<file path="src/rtl/cpu_ctrl_pkg.sv">
// cpu_ctrl_pkg
// Shared types and sizing helpers for the pipeline stall/flush controller.
//   ctrl_state_t   : controller FSM states (RUN, MEM_WAIT, HALT)
//   CNT_W_DEFAULT  : default performance-counter width
//   wait_cnt_w()   : width of the memory-wait counter for a given timeout
package cpu_ctrl_pkg;

  typedef enum logic [1:0] {
    RUN      = 2'd0,
    MEM_WAIT = 2'd1,
    HALT     = 2'd2
  } ctrl_state_t;

  localparam int CNT_W_DEFAULT   = 16;
  localparam int MEM_TIMEOUT_MAX = 255;
  // Widest wait counter any legal timeout can need.
  localparam int WAIT_W_MAX      = $clog2(MEM_TIMEOUT_MAX + 1);

  // wait_cnt must be able to hold MEM_TIMEOUT itself.
  function automatic int wait_cnt_w(input int timeout);
    return (timeout < 1) ? 1 : $clog2(timeout + 1);
  endfunction

endpackage

</file>
<file path="src/rtl/pipeline_stall_controller_if.sv">
// pipeline_stall_controller_if
// Hazard/memory status flowing into the stall controller and the pipeline
// register enables / flush strobes flowing back to the datapath.
//   master : datapath side (drives hazard + memory status, receives enables)
//   slave  : controller side
interface pipeline_stall_controller_if;
  logic load_use;
  logic branch_taken;
  logic mem_req;
  logic mem_ack;
  logic pc_write;
  logic ifid_write;
  logic ctrl_zero;
  logic pipe_hold;
  logic flush_ifid;
  logic flush_idex;
  logic flush_exmem;

  modport master (
    output load_use, branch_taken, mem_req, mem_ack,
    input  pc_write, ifid_write, ctrl_zero, pipe_hold,
           flush_ifid, flush_idex, flush_exmem
  );

  modport slave (
    input  load_use, branch_taken, mem_req, mem_ack,
    output pc_write, ifid_write, ctrl_zero, pipe_hold,
           flush_ifid, flush_idex, flush_exmem
  );
endinterface

</file>
<file path="src/rtl/sat_counter.sv">
// sat_counter
// Up counter that sticks at all-ones instead of wrapping.
//   clk   : clock
//   reset : synchronous active-high clear
//   inc   : count this cycle
//   count : current value
module sat_counter #(
  parameter int W = 16
) (
  input  logic         clk,
  input  logic         reset,
  input  logic         inc,
  output logic [W-1:0] count
);

  always_ff @(posedge clk) begin
    if (reset) begin
      count <= '0;
    end else if (inc && (count != '1)) begin
      count <= count + 1'b1;
    end
  end

endmodule

</file>
<file path="src/rtl/pipeline_stall_controller.sv">
// pipeline_stall_controller
// Merges load-use stalls, taken-branch flushes and the data-memory handshake
// into pipeline register enables, flush strobes and the bubble select.
// All outputs are Mealy: a stall, flush or release acts in the cycle of its cause.
//   clk, reset     : clock, synchronous active-high reset
//   bus (slave)    : hazard/memory inputs, pipeline control outputs
//   proto_err      : sticky, mem_req and branch_taken seen together in RUN
//   halted         : sticky, memory watchdog expired
//   stall_cycles   : saturating count of stalled (pc_write=0) cycles
//   flush_count    : saturating count of taken-branch flushes
module pipeline_stall_controller
  import cpu_ctrl_pkg::*;
#(
  parameter int MEM_TIMEOUT = 15,
  parameter int CNT_W       = CNT_W_DEFAULT
) (
  input  logic                 clk,
  input  logic                 reset,
  pipeline_stall_controller_if.slave bus,
  output logic                 proto_err,
  output logic                 halted,
  output logic [CNT_W-1:0]     stall_cycles,
  output logic [CNT_W-1:0]     flush_count
);

  localparam int WAIT_W = wait_cnt_w(MEM_TIMEOUT);
  localparam logic [WAIT_W-1:0] TIMEOUT_V = WAIT_W'(MEM_TIMEOUT);

  ctrl_state_t       state, state_nxt;
  logic [WAIT_W-1:0] wait_cnt;
  logic              miss;
  logic              timeout;
  logic              pc_write, ifid_write, ctrl_zero, pipe_hold;
  logic              flush_all;
  logic              stall_inc;

  assign miss    = bus.mem_req & ~bus.mem_ack;
  assign timeout = (state == MEM_WAIT) && !bus.mem_ack && (wait_cnt == TIMEOUT_V);

  always_ff @(posedge clk) begin
    if (reset) state <= RUN;
    else       state <= state_nxt;
  end

  always_comb begin
    state_nxt = state;
    case (state)
      RUN:      if (miss) state_nxt = MEM_WAIT;
      MEM_WAIT: begin
        if (bus.mem_ack)  state_nxt = RUN;
        else if (timeout) state_nxt = HALT;
      end
      HALT:     state_nxt = HALT;
      default:  state_nxt = RUN;
    endcase
  end

  // Priority in RUN: memory miss, then branch flush, then load-use.
  // A branch alongside a memory access is a protocol error and is dropped.
  always_comb begin
    pc_write   = 1'b1;
    ifid_write = 1'b1;
    ctrl_zero  = 1'b0;
    pipe_hold  = 1'b0;
    flush_all  = 1'b0;
    if (reset) begin
      pc_write   = 1'b0;
      ifid_write = 1'b0;
      ctrl_zero  = 1'b1;
    end else begin
      case (state)
        RUN: begin
          if (miss) begin
            pc_write   = 1'b0;
            ifid_write = 1'b0;
            pipe_hold  = 1'b1;
          end else if (bus.branch_taken && !bus.mem_req) begin
            flush_all  = 1'b1;
          end else if (bus.load_use) begin
            pc_write   = 1'b0;
            ifid_write = 1'b0;
            ctrl_zero  = 1'b1;
          end
        end
        MEM_WAIT: begin
          // The ack cycle itself lets the pipeline advance.
          if (!bus.mem_ack) begin
            pc_write   = 1'b0;
            ifid_write = 1'b0;
            pipe_hold  = 1'b1;
          end
        end
        default: begin
          pc_write   = 1'b0;
          ifid_write = 1'b0;
          pipe_hold  = 1'b1;
          ctrl_zero  = 1'b1;
        end
      endcase
    end
  end

  assign bus.pc_write    = pc_write;
  assign bus.ifid_write  = ifid_write;
  assign bus.ctrl_zero   = ctrl_zero;
  assign bus.pipe_hold   = pipe_hold;
  assign bus.flush_ifid  = flush_all;
  assign bus.flush_idex  = flush_all;
  assign bus.flush_exmem = flush_all;

  // wait_cnt numbers the MEM_WAIT cycle in progress (1 on the first one).
  always_ff @(posedge clk) begin
    if (reset) begin
      wait_cnt <= '0;
    end else if ((state == RUN) && miss) begin
      wait_cnt <= WAIT_W'(1);
    end else if ((state == MEM_WAIT) && !bus.mem_ack && (wait_cnt != TIMEOUT_V)) begin
      wait_cnt <= wait_cnt + 1'b1;
    end
  end

  always_ff @(posedge clk) begin
    if (reset) begin
      proto_err <= 1'b0;
      halted    <= 1'b0;
    end else begin
      if ((state == RUN) && bus.mem_req && bus.branch_taken) proto_err <= 1'b1;
      if (timeout) halted <= 1'b1;
    end
  end

  assign stall_inc = !reset && (state != HALT) && !pc_write;

  sat_counter #(.W(CNT_W)) u_stall_cnt (
    .clk   (clk),
    .reset (reset),
    .inc   (stall_inc),
    .count (stall_cycles)
  );

  sat_counter #(.W(CNT_W)) u_flush_cnt (
    .clk   (clk),
    .reset (reset),
    .inc   (flush_all),
    .count (flush_count)
  );

endmodule

</file>
<file path="src/flat_wrapper.sv">
// flat-port wrapper written by rule: the top's interface ports become plain ports
module pipeline_stall_controller_flat import cpu_ctrl_pkg::*;
#(
  parameter int MEM_TIMEOUT = 15,
  parameter int CNT_W       = CNT_W_DEFAULT
)
  (clk, reset, proto_err, halted, stall_cycles, flush_count, bus_load_use, bus_branch_taken, bus_mem_req, bus_mem_ack, bus_pc_write, bus_ifid_write, bus_ctrl_zero, bus_pipe_hold, bus_flush_ifid, bus_flush_idex, bus_flush_exmem);
  pipeline_stall_controller_if bus_i ();
  input  logic clk;
  input  logic reset;
  output logic proto_err;
  output logic halted;
  output logic [CNT_W-1:0] stall_cycles;
  output logic [CNT_W-1:0] flush_count;
  input wire logic [$bits(bus_i.load_use)-1:0] bus_load_use;
  input wire logic [$bits(bus_i.branch_taken)-1:0] bus_branch_taken;
  input wire logic [$bits(bus_i.mem_req)-1:0] bus_mem_req;
  input wire logic [$bits(bus_i.mem_ack)-1:0] bus_mem_ack;
  output wire logic [$bits(bus_i.pc_write)-1:0] bus_pc_write;
  output wire logic [$bits(bus_i.ifid_write)-1:0] bus_ifid_write;
  output wire logic [$bits(bus_i.ctrl_zero)-1:0] bus_ctrl_zero;
  output wire logic [$bits(bus_i.pipe_hold)-1:0] bus_pipe_hold;
  output wire logic [$bits(bus_i.flush_ifid)-1:0] bus_flush_ifid;
  output wire logic [$bits(bus_i.flush_idex)-1:0] bus_flush_idex;
  output wire logic [$bits(bus_i.flush_exmem)-1:0] bus_flush_exmem;
  assign bus_i.load_use = bus_load_use;
  assign bus_i.branch_taken = bus_branch_taken;
  assign bus_i.mem_req = bus_mem_req;
  assign bus_i.mem_ack = bus_mem_ack;
  assign bus_pc_write = bus_i.pc_write;
  assign bus_ifid_write = bus_i.ifid_write;
  assign bus_ctrl_zero = bus_i.ctrl_zero;
  assign bus_pipe_hold = bus_i.pipe_hold;
  assign bus_flush_ifid = bus_i.flush_ifid;
  assign bus_flush_idex = bus_i.flush_idex;
  assign bus_flush_exmem = bus_i.flush_exmem;
  pipeline_stall_controller #(.MEM_TIMEOUT(MEM_TIMEOUT), .CNT_W(CNT_W)) u_core (.clk(clk), .reset(reset), .bus(bus_i), .proto_err(proto_err), .halted(halted), .stall_cycles(stall_cycles), .flush_count(flush_count));
endmodule
</file>
<file path="config.mk">
export PLATFORM = ihp-sg13g2
export DESIGN_NAME = pipeline_stall_controller_flat
export DESIGN_NICKNAME = d
export VERILOG_FILES = /design/src/rtl/cpu_ctrl_pkg.sv /design/src/rtl/pipeline_stall_controller_if.sv /design/src/rtl/sat_counter.sv /design/src/rtl/pipeline_stall_controller.sv /design/src/flat_wrapper.sv
export SDC_FILE = /design/constraint.sdc
export NUM_CORES = 1
export LEC_CHECK = 0
export BUFFER_PORTS_ARGS = -buffer_cell sg13g2_buf_2
export CAP_MARGIN = 20
export CORE_MARGIN = 35
export CORE_UTILIZATION = 50
export CTS_CLUSTER_SIZE = 5
export DETAILED_ROUTE_END_ITERATION = 8
export GPL_TIMING_DRIVEN = 1
export PLACE_DENSITY = 0.8
export SYNTH_ARGS = -nofsm -noshare
export SYNTH_HDL_FRONTEND = slang
export SYNTH_SLANG_ARGS = --single-unit
</file>
<file path="constraint.sdc">
create_clock -name clk -period 1.3 [get_ports clk]
set_clock_uncertainty 0.1 [all_clocks]
set_input_delay 0.13 -clock clk [delete_from_list [all_inputs] [get_ports clk]]
set_output_delay 0.13 -clock clk [all_outputs]
set_load 0.01 [all_outputs]
</file>
==> key figures, run 1 <==
Layout
  • Layout fillers: 404
  • Layout cell share with drive strength beyond 1: 21.87%
  • Commonest non-fill, non-tap cell in the layout: buf_2
  • Area grow syn2layout: 28.48%
  • Most frequent cells in the layout: buf_2, tiehi, dfrbpq_1, buf_1, nor2_1
  • # nets final: 383
  • Final cell count without fillers: 375
  • Area of the multi-input gates: 1943 um^2
  • Register area: 1967 um^2
  • Antenna cells: 0

Drt
  • Via count: 2050
  • Metal2 Routed Length: 4559 um
  • Metal4 wire length: 170 um
  • Routed vias/inst: 5.467
  • Iter 0 DRT Violations: 135
  • Pre-Repair DR Iteration Count: 4
  • Post-route ant nets: 0
  • Routed length on Metal3: 3708 um
  • Drt wl/cell: 22.50 um
  • DRC viols: 0
  • Final wirelength: 8437 um
  • DR top layer: Metal4

Floorplan
  • Width of the die: 159.8 um
  • Die Y: 159.8 um
  • Core area: 7804 um^2
  • Ports: 47
  • Initial Util: 51.69%
  • # rows: 23
  • Die Area: 25540 um^2
  • Num tapcells: 0

Clock network
  • CTS tree: done
  • Longest Clk Path Bufs: 2
  • Clk Latency, worst-skew pair: 0.23 ns
  • H-tree depth: 3
  • Clk sink count: 40
  • CTS Root Cell: buf_4
  • CTS buffer count: 9
  • Reg clk slew, reported paths: 0.04 ns

Timing
  • Final Cycle Share: 98.15%
  • Worst slew margin: 89.77%
  • Fmax: 0.7837 GHz
  • Tmin final: 1.276 ns
  • Setup TNS: 0 ns
  • Fin. Hold Viols: 0
  • Worst-margin pin slew: 0.2565 ns
  • Max-fanout violation count: 0
  • Hold slack final: 0.02081 ns
  • Slew Limit Fails: 0
  • RSZ-0062 raised after global routing: true
  • Final setup violation count: 0

Critical path
  • Crit-path cells: nand3_1 > or2_1 > buf_2 > nor4_1 > xnor2_1 > nor2_1
  • Data arrival, critical path: 1.29 ns
  • Crit Path Max Fanout: 6
  • Setup crit end kind: flip-flop
  • Register-to-Register Path Depth: 6
  • Worst setup path category: reg2reg
  • CP Launch Type: flip-flop
  • Biggest cell delay along the critical path: 0.23 ns
  • WP data required: 1.31 ns
  • Reg2reg end: u_core.u_flush_cnt.count[11]
  • Crit-path slowest cell: dfrbpq_1
  • Start of the worst register-to-register path: u_core.u_flush_cnt.count[4]
  • Flop-to-flop setup slack: 0.02 ns

Hold path
  • Worst min path class: in2reg
  • Hold Path Cell Cnt: 3
  • Worst min-delay path startpoint: bus_branch_taken
  • Hold Path End: u_core.proto_err

Placement
  • GPL Wtd Cong: 0.5337
  • Hpwl dp: 6747 um
  • Port bufs: 46
  • Placed Cells: 357

Global routing
  • GRT overflow: 0
  • Vias in the first global route: 2040
  • GRT Total Usage: 4.301%
  • Largest net degree at the start of global routing: 9
  • Initial antenna violation count: 0
  • Global-route wire length before repair: 12600 um

Logic synthesis
  • Post-Synthesis Mean Instance Area: 16.13 um^2
  • Post-synthesis sequential area ratio: 48.58%
  • Predominant post-synthesis flop cell: dfrbpq_1
  • Cells after synthesis: 250
  • #FFs+latches synth: 40
  • Synthesized area: 4033 um^2
  • Yosys cell types: 30
  • Syn. warnings: 1

Pwr
  • Tot Pwr: 2.375 mW
  • Pwr dens: 458.3 nW/um^2
  • Worst IR drop on VDD: 3138 uV
  • Leak: 185.2 nW

Outcome
  • Status: finished, final reports clean

Flow run
  • Max-cap violations: 0
-- how the worst max path moves through the flow --
stage / start / endpoint
2_1_floorplan: u_core.u_stall_cnt.count[0] / u_core.u_stall_cnt.count[9]
3_3_place_gp: u_core.state[0] / u_core.u_stall_cnt.count[1]
3_5_place_dp: bus_branch_taken / u_core.u_flush_cnt.count[12]
4_1_cts: u_core.u_stall_cnt.count[10] / u_core.u_stall_cnt.count[14]
5_1_grt: u_core.u_stall_cnt.count[0] / u_core.u_stall_cnt.count[7]
6_report: u_core.u_flush_cnt.count[4] / u_core.u_flush_cnt.count[11]
-- logic make-up (layout without fill, tap and decap cells) --
| group | count (synthesis) | in the layout | share of synthesized area [%] |
|---|---|---|---|
| AO/OA/AOI/OAI | 33 | 33 | 8.410 |
| XOR/XNOR | 11 | 11 | 3.959 |
| buffers and inverters | 28 | 114 | 4.588 |
| flip-flops | 40 | 40 | 48.58 |
| multiplexers | 8 | 8 | 3.599 |
| other | 1 | 40 | 0.1799 |
| AND/OR/NAND/NOR | 129 | 129 | 30.68 |
-- worst max-delay path, delay by kind of cell (launching register included) --
| family | cells | cell delay, ns |
|---|---|---|
| buffers and inverters | 1 | 0.13 |
| flip-flops | 1 | 0.23 |
| XOR/XNOR | 1 | 0.13 |
| AND/OR/NAND/NOR | 4 | 0.57 |
-- final cells by class --
type                    instances  area share (%)
inverters                      17           1.821
tie cells                      40           5.602
flip-flops and latches         40           37.96
clock buffers                   9           2.521
multi-input cells             181           37.50
repair buffers                 88           14.60
-- power by group --
part	internal [mW]	total [mW]	switching, mW
Combinational	0.0620	0.165	0.103
Sequential	1.69	1.70	0.00952
Clock	0.253	0.513	0.259
-- through the flow --
step,cell area (um^2),setup WS (ns),util [%]
6_report,5182,0.02404,66.40
5_1_grt,5182,-0.04704,66.40
4_1_cts,5057,-0.003018,64.80
3_5_place_dp,4890,-0.02821,62.66
3_3_place_gp,4890,0.009224,62.66
2_1_floorplan,4316,0.003352,-
-- state kept, by name, summed over array words and instances (netlist names) --
register and cells:
u_core.halted 1, u_core.u_flush_cnt.count 16, u_core.u_stall_cnt.count 16, u_core.state 2, u_core.wait_cnt 4, u_core.proto_err 1
-- per-layer routing --
layer   GRT usage (%)  up-vias
Metal5              0        -
Metal4              0        0
Metal3          7.044       40
Metal1              -     1115
Metal2          10.50      895
-- Yosys cell counts (3+ instances only) --
master | count | area share, %
nor2_1 | 28 | 5.0
mux2_1 | 8 | 3.6
nand2_1 | 15 | 2.7
o21ai_1 | 6 | 1.3
and3_1 | 8 | 2.5
nor3_1 | 11 | 2.5
and2_1 | 8 | 1.8
xnor2_1 | 11 | 4.0
inv_1 | 16 | 2.2
a221oi_1 | 3 | 1.1
a21oi_1 | 17 | 3.8
nor2b_1 | 11 | 2.5
nor4_1 | 10 | 2.7
nand4_1 | 5 | 1.3
dfrbpq_1 | 40 | 49
and4_1 | 8 | 2.9
nand3_1 | 17 | 3.8
buf_1 | 8 | 1.4
a21o_1 | 4 | 1.3
-- timing repair --
action	4_1_cts	5_1_grt
endpoints found under the hold margin	2	0
setup buffers	2	6
pin swaps	4	11
gates resized for setup	2	14
hold buffers	1	0
setup endpoints to repair	6	25
(Power assumes the default switching activity.)
==> run 2: changes to the inputs <==
--- a/config.mk
+++ b/config.mk
@@ -8,11 +8,11 @@
 export BUFFER_PORTS_ARGS = -buffer_cell sg13g2_buf_2
 export CAP_MARGIN = 20
 export CORE_MARGIN = 35
-export CORE_UTILIZATION = 50
+export CORE_UTILIZATION = 56
 export CTS_CLUSTER_SIZE = 5
 export DETAILED_ROUTE_END_ITERATION = 8
 export GPL_TIMING_DRIVEN = 1
-export PLACE_DENSITY = 0.8
+export PLACE_DENSITY = 0.85
 export SYNTH_ARGS = -nofsm -noshare
 export SYNTH_HDL_FRONTEND = slang
 export SYNTH_SLANG_ARGS = --single-unit
==> constraint.sdc (replaced) <==
create_clock -name clk -period 1.4 [get_ports clk]
set_clock_uncertainty 0.1 [all_clocks]
set_input_delay 0.14 -clock clk [delete_from_list [all_inputs] [get_ports clk]]
set_output_delay 0.14 -clock clk [all_outputs]
set_load 0.01 [all_outputs]
==> run 2 against run 1 <==
  * Sequential share of layout area rose by 1.4 points
  * Worst hold slack improved by 0.017 ns
  * Utilization rose by 7.8 points
  * Largest power group unchanged
  * Critical endpoint is now u_core.u_stall_cnt.count[14]
  * Wire length fell by 2.0%
  * Worst setup slack improved by 0.0082 ns
  * Final cell count fell by 4.8%
==> key figures, run 2 (synthesis results as in run 1) <==
Drt
  • Routed vias/inst: 5.672 (was 5.467)
  • Iter 0 DRT Violations: 158 (was 135)
  • Routed length on Metal3: 3551 um (was 3708 um)
  • Drt wl/cell: 23.16 um (was 22.50 um)
  • Metal4 wire length: 278 um (was 170 um)
  • DR top layer: Metal4 (unchanged)
  • Post-route ant nets: 0 (unchanged)
  • Metal2 Routed Length: 4438 um (was 4559 um)
  • Final wirelength: 8268 um (was 8437 um)
  • Via count: 2025 (was 2050)
  • Pre-Repair DR Iteration Count: 4 (unchanged)
  • DRC viols: 0 (unchanged)

Floorplan
  • Initial Util: 60.15% (was 51.69%)
  • Width of the die: 154.9 um (was 159.8 um)
  • Core area: 6706 um^2 (was 7804 um^2)
  • Num tapcells: 0 (unchanged)
  • # rows: 21 (was 23)
  • Ports: 47 (unchanged)
  • Die Y: 154.9 um (was 159.8 um)
  • Die Area: 23980 um^2 (was 25540 um^2)

Layout
  • Regs by FF count: u_core.u_flush_cnt.count: 16 flops, u_core.u_stall_cnt.count: 16 flops, u_core.wait_cnt: 4 flops (unchanged)
  • # nets final: 365 (was 383)
  • Most frequent cells in the layout: buf_2, dfrbpq_1, tiehi, nor2_1, buf_1 (was buf_2, tiehi, dfrbpq_1, buf_1, nor2_1)
  • Final non-filler cell area: 4975 um^2 (was 5182 um^2)
  • Layout cell share with drive strength beyond 1: 19.33% (was 21.87%)
  • Area grow syn2layout: 23.35% (was 28.48%)
  • Antenna cells: 0 (unchanged)
  • Util after Layout: 74.19% (was 66.40%)
  • Commonest non-fill, non-tap cell in the layout: buf_2 (unchanged)

Timing
  • Slew Limit Fails: 0 (unchanged)
  • Final setup violation count: 0 (unchanged)
  • Worst-margin pin slew: 0.3207 ns (was 0.2565 ns)
  • Final Cycle Share: 97.70% (was 98.15%)
  • Max-fanout violation count: 0 (unchanged)
  • Fmax: 0.7311 GHz (was 0.7837 GHz)
  • Worst slew margin: 87.21% (was 89.77%)
  • Tmin final: 1.368 ns (was 1.276 ns)
  • Fin. Hold Viols: 0 (unchanged)

Clock network
  • Reg clk slew, reported paths: 0.04 ns (about the same)
  • H-tree depth: 3 (unchanged)
  • CTS Root Cell: buf_4 (unchanged)
  • CTS buffer count: 9 (unchanged)
  • CTS tree: done (unchanged)
  • Clk Latency, worst-skew pair: 0.22 ns (was 0.23 ns)
  • Clk sink count: 40 (unchanged)
  • Longest Clk Path Bufs: 2 (unchanged)

Critical path
  • Crit Path Max Fanout: 7 (was 6)
  • Setup crit end kind: flip-flop (unchanged)
  • CP Launch Type: flip-flop (unchanged)
  • WP data required: 1.40 ns (was 1.31 ns)
  • Flop-to-flop setup slack: 0.03 ns (was 0.02 ns)
  • Data arrival, critical path: 1.37 ns (was 1.29 ns)
  • Worst setup path category: reg2reg (unchanged)

Global routing
  • Largest net degree at the start of global routing: 9 (unchanged)
  • GRT Total Usage: 4.589% (was 4.301%)
  • Vias in the first global route: 1975 (was 2040)
  • Initial antenna violation count: 0 (unchanged)
  • GRT overflow: 0 (unchanged)
  • Global-route wire length before repair: 12610 um (was 12600 um)

Hold path
  • Worst min path class: in2reg (unchanged)

Pwr
  • Pwr dens: 440.5 nW/um^2 (was 458.3 nW/um^2)
  • Worst IR drop on VDD: 4139 uV (was 3138 uV)
  • Leak: 127.0 nW (was 185.2 nW)

Placement
  • GPL Wtd Cong: 0.5065 (was 0.5337)
  • Port bufs: 46 (unchanged)
  • Hpwl dp: 6611 um (was 6747 um)
  • Area after DPL: 4785 um^2 (was 4890 um^2)

Outcome
  • Status: finished, final reports clean (unchanged)

Flow run
  • Max-cap violations: 0 (unchanged)
[run 2: repair_timing]
item,CTS,global route
gates resized for setup,0,5
hold endpoints to repair,2,0
hold buffers,1,0
setup buffers,0,4
pin swaps,1,5
endpoints found under the setup margin,1,14
[run 2: area by class of cell]
class	instances	area, um^2
Clock buffer	9	130.6
Fill cell	334	1731
Inverter	17	94.35
Multi-Input combinational cell	181	1887
Sequential cell	40	1960
Tie cell	40	290.3
Timing Repair Buffer	70	613.3
[run 2: path summary, 6_finish.rpt]
path | start | endpoint | depth (start not counted)
setup / recovery | u_core.u_stall_cnt.count[1] | u_core.u_stall_cnt.count[14] | 7
hold / removal | bus_branch_taken | u_core.proto_err | 3
setup reg to reg | u_core.u_stall_cnt.count[1] | u_core.u_stall_cnt.count[14] | 7
hold reg to reg | u_core.halted | u_core.halted | 2
[run 2: per-stage QoR]
step	setup TNS (ns)	hold WS, ns	worst slack, ns	total power, mW	std cells
after global routing	-0.06762	0.03803	-0.02350	2.261	357
after detailed placement	0	0.1878	0.007833	1.730	343
final	0	0.03744	0.03220	2.191	357
after global placement	0	0.1805	0.08214	1.725	343
after floorplan	0	0.1539	0.1034	1.677	289
after CTS	0	0.03300	0.02044	2.200	353
[run 2: layer usage]
layer / track usage (%) / vias up
Metal5: 0 / -
Metal4: 0.1468 / 0
Metal3: 7.091 / 45
Metal1: - / 1082
Metal2: 11.60 / 898
[run 2: critical path, stage by stage (launching register included)]
cell and delay [ns]:
dfrbpq_1 0.21, and3_2 0.18, nand4_1 0.17, buf_1 0.12, nor4_2 0.11, buf_2 0.14, and4_1 0.17, nor3_1 0.03
[run 2: report_power, final]
part / internal [mW] / switching (mW)
clock network: 0.235 / 0.237
registers: 1.57 / 0.0120
logic: 0.0516 / 0.0891
